File: src/rtl/gfcm_pkg.sv
// Shared definitions for the gfcm clock-source scheduler.
//   sched_state_t : scheduler FSM encoding (also exported on state_o)
//   SEL_SLOW/FAST : gfcm sel line values
//   max_int       : helper used to size the shared timer width
package gfcm_pkg;

    typedef enum logic [1:0] {
        SLOW    = 2'd0,
        TO_FAST = 2'd1,
        FAST    = 2'd2,
        TO_SLOW = 2'd3
    } sched_state_t;

    localparam logic SEL_SLOW = 1'b0;
    localparam logic SEL_FAST = 1'b1;

    function automatic int max_int(input int a, input int b);
        return (a > b) ? a : b;
    endfunction

endpackage

File: src/rtl/sched_timer.sv
// Loadable down-counter with a zero flag, used for settle and dwell timing.
//   clk        : reference clock
//   reset_n    : synchronous active-low reset (count -> 0)
//   load_i     : load load_val_i this edge (takes priority over decrement)
//   load_val_i : value to load
//   dec_i      : decrement this edge; the count saturates at 0
//   zero_o     : count is currently 0
module sched_timer #(
    parameter int W = 5
) (
    input  logic         clk,
    input  logic         reset_n,
    input  logic         load_i,
    input  logic [W-1:0] load_val_i,
    input  logic         dec_i,
    output logic         zero_o
);

    logic [W-1:0] cnt_q;
    logic [W-1:0] cnt_d;

    always_comb begin
        // NOTE: every combinationally assigned signal gets a default first so no latch is inferred.
        cnt_d = cnt_q;
        if (load_i) begin
            cnt_d = load_val_i;
        end else if (dec_i && (cnt_q != '0)) begin
            cnt_d = cnt_q - W'(1);
        end
    end

    // NOTE: state registers use non-blocking assignments so all flops update from pre-edge values.
    always_ff @(posedge clk) begin
        if (!reset_n) begin
            cnt_q <= '0;
        end else begin
            cnt_q <= cnt_d;
        end
    end

    assign zero_o = (cnt_q == '0);

endmodule

File: src/rtl/gfcm_sched.sv
// Clock-source scheduler for the glitch-free clock mux. Runs on the always-on
// reference clock and steers the gfcm sel line between slow (0) and fast (1).
//   clk          : always-on reference clock
//   reset_n      : synchronous active-low reset
//   fast_req     : per-requester fast-clock request (4-phase level)
//   force_slow   : override, go to / stay on the slow clock
//   fast_ack     : per-requester grant, asserted only while FAST
//   sel_out      : gfcm sel
//   busy         : a switch is in progress (TO_FAST or TO_SLOW)
//   state_o      : FSM state for debug/status
//   switch_count : completed switches in either direction, saturating
module gfcm_sched
    import gfcm_pkg::*;
#(
    parameter int N_REQ         = 4,
    parameter int SETTLE_CYCLES = 8,
    parameter int MIN_DWELL     = 16,
    parameter int CNT_W         = 16
) (
    input  logic             clk,
    input  logic             reset_n,
    input  logic [N_REQ-1:0] fast_req,
    input  logic             force_slow,
    output logic [N_REQ-1:0] fast_ack,
    output logic             sel_out,
    output logic             busy,
    output logic [1:0]       state_o,
    output logic [CNT_W-1:0] switch_count
);

    localparam int TMR_W = $clog2(max_int(SETTLE_CYCLES, MIN_DWELL) + 1);
    localparam logic [TMR_W-1:0] SETTLE_LOAD = TMR_W'(SETTLE_CYCLES - 1);
    localparam logic [TMR_W-1:0] DWELL_LOAD  = TMR_W'(MIN_DWELL - 1);

    sched_state_t     state_q, state_d;
    logic             sel_q, sel_d;
    logic             busy_q, busy_d;
    logic [N_REQ-1:0] ack_q, ack_d;
    logic [CNT_W-1:0] cnt_q, cnt_d;

    logic settle_load, settle_zero;
    logic dwell_load, dwell_zero;
    logic cnt_inc;

    logic [N_REQ-1:0] req_granted;
    assign req_granted = fast_req & ~{N_REQ{force_slow}};

    // Settle timer only counts during transitions; the dwell timer only in FAST.
    sched_timer #(.W(TMR_W)) u_settle (
        .clk        (clk),
        .reset_n    (reset_n),
        .load_i     (settle_load),
        .load_val_i (SETTLE_LOAD),
        .dec_i      ((state_q == TO_FAST) || (state_q == TO_SLOW)),
        .zero_o     (settle_zero)
    );

    sched_timer #(.W(TMR_W)) u_dwell (
        .clk        (clk),
        .reset_n    (reset_n),
        .load_i     (dwell_load),
        .load_val_i (DWELL_LOAD),
        .dec_i      (state_q == FAST),
        .zero_o     (dwell_zero)
    );

    always_comb begin
        state_d     = state_q;
        sel_d       = sel_q;
        ack_d       = '0;
        settle_load = 1'b0;
        dwell_load  = 1'b0;
        cnt_inc     = 1'b0;

        unique case (state_q)
            SLOW: begin
                if ((|fast_req) && !force_slow) begin
                    state_d     = TO_FAST;
                    sel_d       = SEL_FAST;
                    settle_load = 1'b1;
                end
            end
            TO_FAST: begin
                // The load value is SETTLE_CYCLES-1, so leaving on the zero
                // flag gives exactly SETTLE_CYCLES cycles in this state.
                if (settle_zero) begin
                    state_d    = FAST;
                    dwell_load = 1'b1;
                    ack_d      = req_granted;
                    cnt_inc    = 1'b1;
                end
            end
            FAST: begin
                if (force_slow || ((fast_req == '0) && dwell_zero)) begin
                    state_d     = TO_SLOW;
                    sel_d       = SEL_SLOW;
                    settle_load = 1'b1;
                end else begin
                    ack_d = req_granted;
                end
            end
            TO_SLOW: begin
                if (settle_zero) begin
                    state_d = SLOW;
                    cnt_inc = 1'b1;
                end
            end
            default: begin
                state_d = SLOW;
                sel_d   = SEL_SLOW;
            end
        endcase

        busy_d = (state_d == TO_FAST) || (state_d == TO_SLOW);
        cnt_d  = (cnt_inc && (cnt_q != '1)) ? cnt_q + CNT_W'(1) : cnt_q;
    end

    always_ff @(posedge clk) begin
        if (!reset_n) begin
            state_q <= SLOW;
            sel_q   <= SEL_SLOW;
            busy_q  <= 1'b0;
            ack_q   <= '0;
            cnt_q   <= '0;
        end else begin
            state_q <= state_d;
            sel_q   <= sel_d;
            busy_q  <= busy_d;
            ack_q   <= ack_d;
            cnt_q   <= cnt_d;
        end
    end

    assign fast_ack     = ack_q;
    assign sel_out      = sel_q;
    assign busy         = busy_q;
    assign state_o      = state_q;
    assign switch_count = cnt_q;

endmodule

File: config.mk
export PLATFORM = asap7
export DESIGN_NAME = gfcm_sched
export DESIGN_NICKNAME = d
export VERILOG_FILES = /design/src/rtl/gfcm_pkg.sv /design/src/rtl/sched_timer.sv /design/src/rtl/gfcm_sched.sv
export SDC_FILE = /design/constraint.sdc
export NUM_CORES = 1
export LEC_CHECK = 0
export BUFFER_PORTS_ARGS = -buffer_cell BUFx2_ASAP7_75t_R
export CAP_MARGIN = 20
export CORE_MARGIN = 2
export CORE_UTILIZATION = 45
export CORNER = BC
export DETAILED_ROUTE_END_ITERATION = 16
export PLACE_DENSITY = 0.68
export SLEW_MARGIN = 20
export SYNTH_ARGS = -nofsm -noshare
export SYNTH_HDL_FRONTEND = slang
export SYNTH_SLANG_ARGS = --single-unit
File: constraint.sdc
# times in ps, capacitances in fF
create_clock -name clk -period 485 [get_ports clk]
set_input_delay 24.25 -clock clk [delete_from_list [all_inputs] [get_ports clk]]
set_output_delay 24.25 -clock clk [all_outputs]
set_load 1 [all_outputs]
-- Word level (Yosys, flattened, before mapping)
Cells that the tools add are included.
W data, S select, Z words.
- add/sub/neg operators: 3
- equality and inequality tests: 8
- multiplexer cells: 21
- bitwise logic cells: 3
- reduce and logical (&&, ||, !) cells: 23
- operator list (operator ; number):
    $add A16 B1 Y16 const B ; 1
    $mux W4 ; 4
    $ne A16 B16 Y1 const B ; 1
    $logic_not A5 Y1 ; 2
    $reduce_bool A5 Y1 ; 2
    $sub A5 B1 Y5 const B ; 2
    $mux W2 ; 4
    $pmux W2 S4 ; 1
    $pmux W4 S2 ; 1
    $mux W1 ; 7
    $eq A2 B2 Y1 const B ; 3
    $mux W3 ; 2
    $reduce_bool A2 Y1 ; 3
    $reduce_or A2 Y1 ; 3
    $logic_and A1 B1 Y1 ; 5
    $and A4 B4 Y4 ; 1
    $eq A2 B1 Y1 const B ; 2
    $logic_not A4 Y1 ; 1
    $ne A2 B2 Y1 const B ; 2
    $not A4 Y4 ; 1
    $pmux W1 S2 ; 2
    $reduce_or A4 Y1 ; 1
    $logic_or A1 B1 Y1 ; 3
    $reduce_and A3 Y1 ; 1
    3 further kinds ; 3
- bits in registers: 34
- bits of input ports: 7
- output and inout port bits: 24
- word-level logic and storage cells: 67

-- Logic depth before layout (Yosys ltp)
Gate-level depths: netlist of run 1.
- word-level depth: 7
- mapped depth: 6
- mapped depth without buffers: 5

-- By module
A second synthesis of run 1 with hierarchy kept.
- cells, all modules: 211
- area, all modules: 26.186 µm²
- modules (own cells, without submodules) (module ; instances ; cells an instance ; area each (µm²) ; seq. area each (µm²)):
    gfcm_sched ; 1 ; 149 ; 18.225 ; 6.707
    sched_timer ; 2 ; 31 ; 3.980 ; 1.458

-- Least setup slack after synthesis of run 1
Ideal clock, no wire load.
- path type: flip-flop to flip-flop
- from: reg cnt_q[0], in the netlist switch_count[0]
- to: reg cnt_q[13], in the netlist switch_count[13]
- setup time: 15.4 ps
- arrival: 199.3 ps
- data required time: 469.6 ps
- path slack: 270.2 ps
- stages on the path, launching flop included: 7
- path buffers: 1
- period minus slack after synthesis: 214.8 ps
- cell sequence: DFFHQNx1 -> BUFx6f -> OR4x1 -> OR4x2 -> OR4x2 -> OR4x1 -> NAND2x1
- longest elaborated chain between the ends: 2
- elaborated cells on any way between the ends: 3
- classes of those cells: add/sub (1); eq/ne (1); reduce/logical (1)
- RTL lines (item ; line ; RTL):
    start: declaration ; gfcm_sched.sv:39 ; logic [CNT_W-1:0] cnt_q, cnt_d;
    start signal: assignment ; gfcm_sched.sv:130 ; cnt_q <= cnt_d;
    parallel branches: the longest is 2 deep, another holds $add A16 B1 Y16 ; - ;
Several ways; the timed one is not identified.
A chain may end at the register's enable or synchronous reset.

-- Final worst setup path of run 1
Same ends and word-level chain as after synthesis.

==> flow_metrics.py, run 1 <==
metrics = {
    "run_status": {
        "status": "finished, final reports clean",
    },
    "global_routing": {
        "overflow": 0,
        "grt_pass1_wl_um": 688,
        "track_usage_pct": 4.22,
        "grt_pass1_vias": 1558,
        "grt_max_degree": 29,
    },
    "clock_network": {
        "cts_tree": "done",
        "h-tree-depth": 2,
        "cts.clk_slew.worst_paths_ps": 24,
        "cts_buffers": 5,
        "clock_latency_ps": 38,
        "cts_setup_buffers": 0,
        "clockRootBuffer": "BUFx2",
        "cts_buffer_depth": 2,
        "clkSinkCount": 33,
    },
    "layout": {
        "diodes": 0,
        "drive_above_1_share_pct": 40.3,
        "final.fill_count": 273,
        "area_delta_synth_final_pct": 16.5,
        "layout.nets": 222,
        "final_cell_area_um2": 27.5,
    },
    "critical_path": {
        "ff2ff_setup_slack_ps": 258,
        "arrival_ps": 256,
        "cpPeakStageDelay_ps": 56,
        "crit_path_top_delay_cell": "DFFHQNx1",
        "worstSetupStartpoint": "switch_count[0]",
        "r2r_start": "switch_count[0]",
        "ff2ff_path_depth": 5,
        "startpoint_type": "flop",
        "crit_end": "switch_count[13]",
        "cp.required_ps": 514,
        "crit_chain": "OR4x1, OR4x2, OR4x2, OR4x1, NAND2x1",
        "criticalPathCategory": "flop to flop",
        "cp-end-kind": "flop",
        "rr_endpoint": "switch_count[13]",
        "path_max_fanout": 7,
    },
    "logic_synthesis": {
        "synth_top_area_share_pct": 40.8,
        "syn_area_per_cell_um2": 0.129,
        "syn-cell-area_um2": 23.6,
        "ys_ff_latch": 33,
        "synthArstFlopShare_pct": 0,
        "synth.area.top_cells": "DFFHQNx1 (41%), INVx1 (5.7%), OAI21x1 (5.4%)",
        "synth_comb_area_leader": "simple AND/OR/NAND/NOR gates",
        "synthAdderAreaFrac_pct": 0,
        "synth_simple_gate_area_share_pct": 26.4,
        "synth_top_cell_by_area": "DFFHQNx1",
        "synthCells": 183,
        "synth_compound_area_share_pct": 19.3,
        "syn-num-nets": 190,
        "yosysMostFrequentCell": "DFFHQNx1",
        "synth_common_cells": "DFFHQNx1 (33), INVx1 (31), OA21x2 (11), OAI21x1 (11)",
        "seq_area_frac_synth_pct": 40.8,
        "synth_xor_xnor_area_share_pct": 4.76,
        "ys.flop_type": "DFFHQNx1",
        "yosysWarningCount": 1,
        "yosysUniqueCellTypes": 28,
    },
    "route": {
        "drtIter0Drc": 41,
        "vias": 1623,
        "firstDrtPassIters": 3,
        "ant_nets": 0,
        "drc": 0,
        "via_per_inst": 6.06,
        "finalWirelength_um": 429,
        "wl_per_cell_um": 1.60,
    },
    "timing": {
        "final-hold-violation-count": 0,
        "layout_setup_ws_ps": 258,
        "final.min_clock_period_ps": 227,
        "slew_violations": 0,
        "fmax_mhz": 4400,
        "setup_violations": 0,
        "setup_tns_ps": 0,
        "relSlewSlack_pct": 75.9,
        "hold_slack_ps": 9.99,
        "fin_skew_ps": 3.71,
        "tightest_slew_ps": 77.1,
        "fin_crit_sh_pct": 46.9,
        "rsz0062_at_grt": "no",
    },
    "floorplanning": {
        "start_util_pct": 46.8,
        "die_x_um": 11.2,
        "pin_count": 31,
        "die_h_um": 11.2,
        "fp.coreArea_um2": 50.4,
        "dieArea_um2": 126,
        "rows": 26,
    },
    "placed_design": {
        "gp_congestion": 0.545,
        "portBuffers": 30,
        "post_dp_cell_area_um2": 26.6,
        "place_ws_ps": 259,
        "hpwlAfterDp_um": 327,
    },
    "power_and_ir_drop": {
        "p_per_area_nw_per_um2": 8240,
        "leakagePower_nw": 16.6,
        "vdd_drop_max_uv": 1570,
        "fin_total_pwr_uw": 227,
    },
    "run": {
        "cap_violations": 0,
    },
    "hold_path": {
        "hold_class": "input pin to flop",
    },
}
## stage by stage
stage	util, %	std cells
3_3_place_gp	52.7	256
4_1_cts	54.5	268
5_1_grt	54.5	268
3_5_place_dp	52.7	256
6_report	54.5	268
2_1_floorplan	-	183
## layout by cell type, fill, tap and decap left out, drive strengths merged, types with 4 or more instances in the layout
cell,synthesis,layout
AND4,4,4
OR4,9,9
OR2,4,4
BUF,9,41
NOR2,5,5
OAI21,11,11
DFFHQN,33,33
AO21,4,4
INV,31,32
OA21,11,11
AND3,7,7
NAND2,9,9
XNOR2,6,6
OR3,8,8
AND2,9,9
OA211,9,9
## layer usage
| layer | GRT usage, % | up-vias | wire length, um |
|---|---|---|---|
| M6 | 0 | 0 | 0 |
| M5 | 1.19 | 0 | 10 |
| M2 | 8.30 | 859 | 169 |
| M3 | 8.44 | 66 | 211 |
| M4 | 2.63 | 18 | 37 |
| M7 | 0 | - | 0 |
| M1 | - | 680 | - |
## worst max-delay path, delay by kind of cell, from the launching register on
kind             cells  cell delay (ps)
AND/OR/NAND/NOR      5              161
flip-flops           1               56
## kinds of logic (layout without fill, tap and decap cells)
family	count (synthesis)	count (layout)
flops	33	33
buf+inv	40	73
xor+xnor	7	7
compound gates	40	40
simple gates	63	63
## timing repair
item | CTS | global route
hold buffers | 4 | 0
hold endpoints to repair | 4 | 0
gates resized for setup | 0 | 0
## area by class of cell
type / count / area, um2 / area share, %
Inverter: 31 / 1.36 / 4.93
Clock inverter: 1 / 0.0729 / 0.265
Tap cell: 52 / 1.52 / 5.51
Multi-Input combinational cell: 110 / 11.9 / 43.3
Timing Repair Buffer: 34 / 2.48 / 9.01
Clock buffer: 7 / 0.554 / 2.01
Sequential cell: 33 / 9.62 / 35.0
## state kept, by name (all words and copies together), names as in the netlist
name / count
state_o: 2
sel_out: 1
u_settle.cnt_q: 5
fast_ack: 4
switch_count: 16
u_dwell.cnt_q: 5
## worst min-delay path by stage
stage / from / end / slack [ps] / cells after the start
final: fast_req[3] / fast_ack[3] / 10 / 3
after global routing: fast_req[3] / fast_ack[3] / 8 / 3
after CTS: fast_req[3] / fast_ack[3] / 9 / 3
after detailed placement: fast_req[2] / fast_ack[2] / 40 / 2
after global placement: fast_req[2] / fast_ack[2] / 40 / 2
after floorplan: fast_req[0] / fast_ack[0] / 27 / 1
## power breakdown
part / total (mW) / switching [mW] / internal, mW
registers: 0.122 / 0.00898 / 0.113
logic: 0.0465 / 0.0217 / 0.0248
clock network: 0.0582 / 0.0356 / 0.0225
total: 0.227 / 0.0663 / 0.160
No activity file was read; power rests on OpenSTA's default activity.
==> run 2: changes to the inputs <==
- clock period: 485 -> 220 ps (I/O delays scaled with it)
==> run 2 against run 1 <==
Against the previous run:
- clock skew is 0.11 ps higher
- combinational power up 130%
- highest routed layer unchanged
- clock-buffer cell count stayed put
==> flow_metrics.py, run 2 (synthesis gave the netlist of run 1 again) <==
metrics = {
    "run_status": {
        "status": "finished, final reports clean",
    },
    "clock_network": {
        "cts.clk_slew.worst_paths_ps": 22,
        "cts_tree": "done",
        "cts_resized": 0,
        "cts_buffers": 5,
        "hold_buffers": 8,
        "clockRootBuffer": "BUFx2",
        "cts_setup_buffers": 0,
        "cts_buffer_depth": 2,
        "h-tree-depth": 2,
        "clock_latency_ps": 38,
        "clkSinkCount": 33,
    },
    "global_routing": {
        "track_usage_pct": 4.50,
        "grt_pass1_vias": 1676,
        "grt_max_degree": 29,
        "overflow": 0,
        "grt_pass1_wl_um": 738,
    },
    "layout": {
        "multi_input_area_um2": 11.9,
        "seq_area_um2": 9.62,
        "mostFrequentLayoutCells": "BUFx2 (44), DFFHQNx1 (33), INVx1 (31)",
        "layout_commonest_cell": "BUFx2",
        "drive_above_1_share_pct": 42.4,
        "final.fill_count": 262,
        "largest_reg_flops": 16,
        "area_delta_synth_final_pct": 19.3,
        "diodes": 0,
        "layout.nets": 231,
    },
    "route": {
        "vias": 1684,
        "wl_per_cell_um": 1.60,
        "drtIter0Drc": 55,
        "drc": 0,
        "ant_nets": 0,
        "firstDrtPassIters": 4,
        "via_per_inst": 6.10,
        "finalWirelength_um": 442,
    },
    "hold_path": {
        "hold_class": "input pin to flop",
    },
    "timing": {
        "slew_violations": 0,
        "tightest_slew_ps": 77.7,
        "final.min_clock_period_ps": 206,
        "relSlewSlack_pct": 75.7,
        "final-hold-violation-count": 0,
        "setup_tns_ps": 0,
        "fin_crit_sh_pct": 93.6,
        "rsz0062_at_grt": "no",
        "setup_violations": 0,
        "fin_skew_ps": 3.82,
        "fmax_mhz": 4860,
    },
    "floorplanning": {
        "start_util_pct": 46.8,
        "fp.coreArea_um2": 50.4,
        "pin_count": 31,
        "die_x_um": 11.2,
        "rows": 26,
        "dieArea_um2": 126,
        "die_h_um": 11.2,
    },
    "run": {
        "cap_violations": 0,
    },
    "critical_path": {
        "criticalPathCategory": "flop to flop",
        "cp-end-kind": "flop",
        "arrival_ps": 236,
        "startpoint_type": "flop",
        "cp.required_ps": 250,
        "path_max_fanout": 5,
    },
    "power_and_ir_drop": {
        "leakagePower_nw": 17.5,
        "fin_total_pwr_uw": 496,
        "vdd_drop_max_uv": 4290,
        "p_per_area_nw_per_um2": 17600,
    },
    "placed_design": {
        "portBuffers": 30,
        "hpwlAfterDp_um": 342,
        "gp_congestion": 0.556,
    },
}
run 2: final timing paths:
kind / from / slack (ps) / to / cells past startpoint
max: switch_count[3] / 14 / switch_count[13] / 5
min: fast_req[2] / 10 / fast_ack[2] / 4
max reg2reg: switch_count[3] / 14 / switch_count[13] / 5
min reg2reg: u_dwell.cnt_q[4] / 47 / u_dwell.cnt_q[4] / 2
run 2: per-stage QoR:
step	util [%]	cells	hold WS, ps	setup WS (ps)	cell area [um2]
after detailed placement	53.6	261	27.1	12.5	27.0
after global placement	53.6	261	27.1	14.6	27.0
final	55.8	276	9.62	14.1	28.2
after global routing	55.8	276	7.03	7.06	28.2
after floorplan	-	183	13.9	5.23	23.6
after CTS	55.8	276	8.78	13.9	28.2
run 2: worst max-delay path, cell delays in order (launching register included):
cell and delay, ps:
DFFHQNx1 45, OR4x1 37, OR4x2 38, OR4x2 40, OR4x1 30, NAND2x1 9
run 2: per-layer routing:
layer	wire (um)	part of all wire, %	GRT usage, %	vias to the layer above
M5	11	2.5	1.25	0
M4	39	8.8	2.47	20
M2	167	38	8.67	879
M7	0	0	0	-
M6	0	0	0	0
M1	-	-	-	697
M3	223	50	9.42	88
run 2: final cells by class:
type	count	share of cell area, %
clock buffer	7	1.97
inverter	31	4.82
multi-input combinational	110	42.3
sequential	33	34.2
tap	52	5.39
timing repair buffer	43	11.4
run 2: power by group:
group	total (mW)	leakage [nW]	switching [mW]	internal (mW)
registers	0.267	5.41	0.0184	0.249
logic	0.107	11.7	0.0497	0.0570
clock network	0.122	0.348	0.0746	0.0474
==> run 3: changes to the inputs <==
- SETUP_SLACK_MARGIN: not set -> 40.0
==> run 3 against run 2 <==
Against the previous run:
- combinational power rose by 5%
- clock power about the same
- maximum frequency rose by 7.8%
- critical path type unchanged
- largest cell class unchanged
- largest power group unchanged
==> flow_metrics.py, run 3 (synthesis gave the netlist of run 1 again) <==
metrics = {
    "clock_network": {
        "cts.clk_slew.worst_paths_ps": 22,
        "cts_tree": "done",
        "cts_buffers": 5,
        "cts_buffer_depth": 2,
        "clockRootBuffer": "BUFx2",
        "h-tree-depth": 2,
        "clkSinkCount": 33,
        "clock_latency_ps": 37,
    },
    "hold_path": {
        "hold_path_depth": 2,
        "hold_start": "reset_n",
        "hold_class": "input pin to flop",
        "min_to": "u_dwell.cnt_q[4]",
    },
    "critical_path": {
        "arrival_ps": 221,
        "startpoint_type": "flop",
        "ff2ff_path_depth": 5,
        "cp.required_ps": 250,
        "path_max_fanout": 5,
        "cp-end-kind": "flop",
        "criticalPathCategory": "flop to flop",
        "rr_endpoint": "switch_count[8]",
        "ff2ff_setup_slack_ps": 29,
        "r2r_start": "switch_count[0]",
    },
    "timing": {
        "final.min_clock_period_ps": 191,
        "rsz0062_at_grt": "yes",
        "setup_tns_ps": 0,
        "hold_slack_ps": 1.00,
        "tightest_slew_ps": 42.5,
        "fin_crit_sh_pct": 86.8,
        "setup_violations": 0,
        "slew_violations": 0,
        "fin_skew_ps": 3.28,
        "final-hold-violation-count": 0,
        "relSlewSlack_pct": 86.7,
        "fmax_mhz": 5240,
    },
    "layout": {
        "area_delta_synth_final_pct": 22.2,
        "drive_above_1_share_pct": 45.5,
        "layout.nets": 238,
        "diodes": 0,
        "mostFrequentLayoutCells": "BUFx2 (44), INVx1 (31), DFFHQNx1 (31)",
        "layout_commonest_cell": "BUFx2",
        "largest_reg_flops": 16,
    },
    "floorplanning": {
        "die_h_um": 11.2,
        "die_x_um": 11.2,
        "rows": 26,
        "dieArea_um2": 126,
        "start_util_pct": 46.8,
        "fp.coreArea_um2": 50.4,
        "pin_count": 31,
    },
    "power_and_ir_drop": {
        "fin_total_pwr_uw": 497,
        "leakagePower_nw": 18.5,
        "vdd_drop_max_uv": 2660,
        "p_per_area_nw_per_um2": 17200,
    },
    "route": {
        "wl_per_cell_um": 1.55,
        "drtIter0Drc": 23,
        "via_per_inst": 5.96,
        "dr_wl_m3_um": 219,
        "wl_m4_um": 39,
        "firstDrtPassIters": 2,
        "finalWirelength_um": 439,
        "drc": 0,
        "ant_nets": 0,
        "vias": 1686,
        "m2_length_um": 152,
    },
    "placed_design": {
        "hpwlAfterDp_um": 338,
        "portBuffers": 30,
        "gp_congestion": 0.555,
    },
    "run": {
        "cap_violations": 0,
    },
    "global_routing": {
        "grt_pass1_wl_um": 734,
        "grt_pass1_vias": 1683,
        "track_usage_pct": 4.54,
        "grt_max_degree": 16,
        "overflow": 0,
    },
    "run_status": {
        "status": "finished, final reports clean",
    },
}
[run 3: cell count changes in the layout (fill, tap and decap cells not counted)]
cell,before,now
BUFx3,5,12
DFFHQNx1,33,31
DFFHQNx2,0,2
NOR2x1,5,4
NOR2x2,0,1
[run 3: worst max-delay path, stage by stage, from the launching register on]
cell and delay [ps]:
DFFHQNx1 41, OR4x1 30, OR4x2 36, OR4x2 38, XNOR2x2 23, AND2x2 14
[run 3: layout make-up]
| class | instances | area, um2 |
|---|---|---|
| sequential | 33 | 9.65 |
| multi-input combinational | 110 | 12.0 |
| clock buffer | 7 | 0.554 |
| fill | 276 | 21.6 |
| tap | 52 | 1.52 |
| inverter | 31 | 1.36 |
| timing repair buffer | 50 | 3.82 |
[run 3: per-stage QoR]
step	std cells	area [um2]	util (%)	worst slack, ps
after floorplan	183	23.6	-	8.10
after global placement	262	27.1	53.8	18.4
after detailed placement	262	27.1	53.8	16.0
after CTS	281	28.6	56.7	29.0
after global routing	283	28.9	57.2	26.0
final	283	28.9	57.2	29.0
[run 3: how the worst max path moves through the flow]
stage	depth (start not counted)	slack, ps	startpoint	end
after floorplan	6	8	switch_count[0]	switch_count[13]
after global placement	5	18	switch_count[3]	switch_count[13]
after detailed placement	5	16	switch_count[3]	switch_count[13]
after CTS	5	29	switch_count[0]	switch_count[8]
after global routing	5	26	switch_count[0]	switch_count[13]
final	5	29	switch_count[0]	switch_count[8]
[run 3: metal layers]
metal | global-route usage, % | up-vias | share of wire [%]
M1 | - | 711 | -
M2 | 7.96 | 877 | 35
M3 | 9.45 | 71 | 50
M4 | 2.57 | 27 | 8.9
M5 | 2.21 | 0 | 6.2
M6 | 0 | 0 | 0
M7 | 0 | - | 0
[run 3: where the power goes]
part / internal [mW] / switching, mW / leakage, nW
Combinational: 0.0593 / 0.0532 / 12.7
Clock: 0.0473 / 0.0718 / 0.348
Sequential: 0.249 / 0.0163 / 5.50
[run 3: what timing repair did]
item,4_1_cts,5_1_grt
hold buffers,8,0
resized for setup,0,3
setup endpoints to repair,12,16
endpoints found under the hold margin,4,0
pin swaps,4,1
setup buffers,4,2
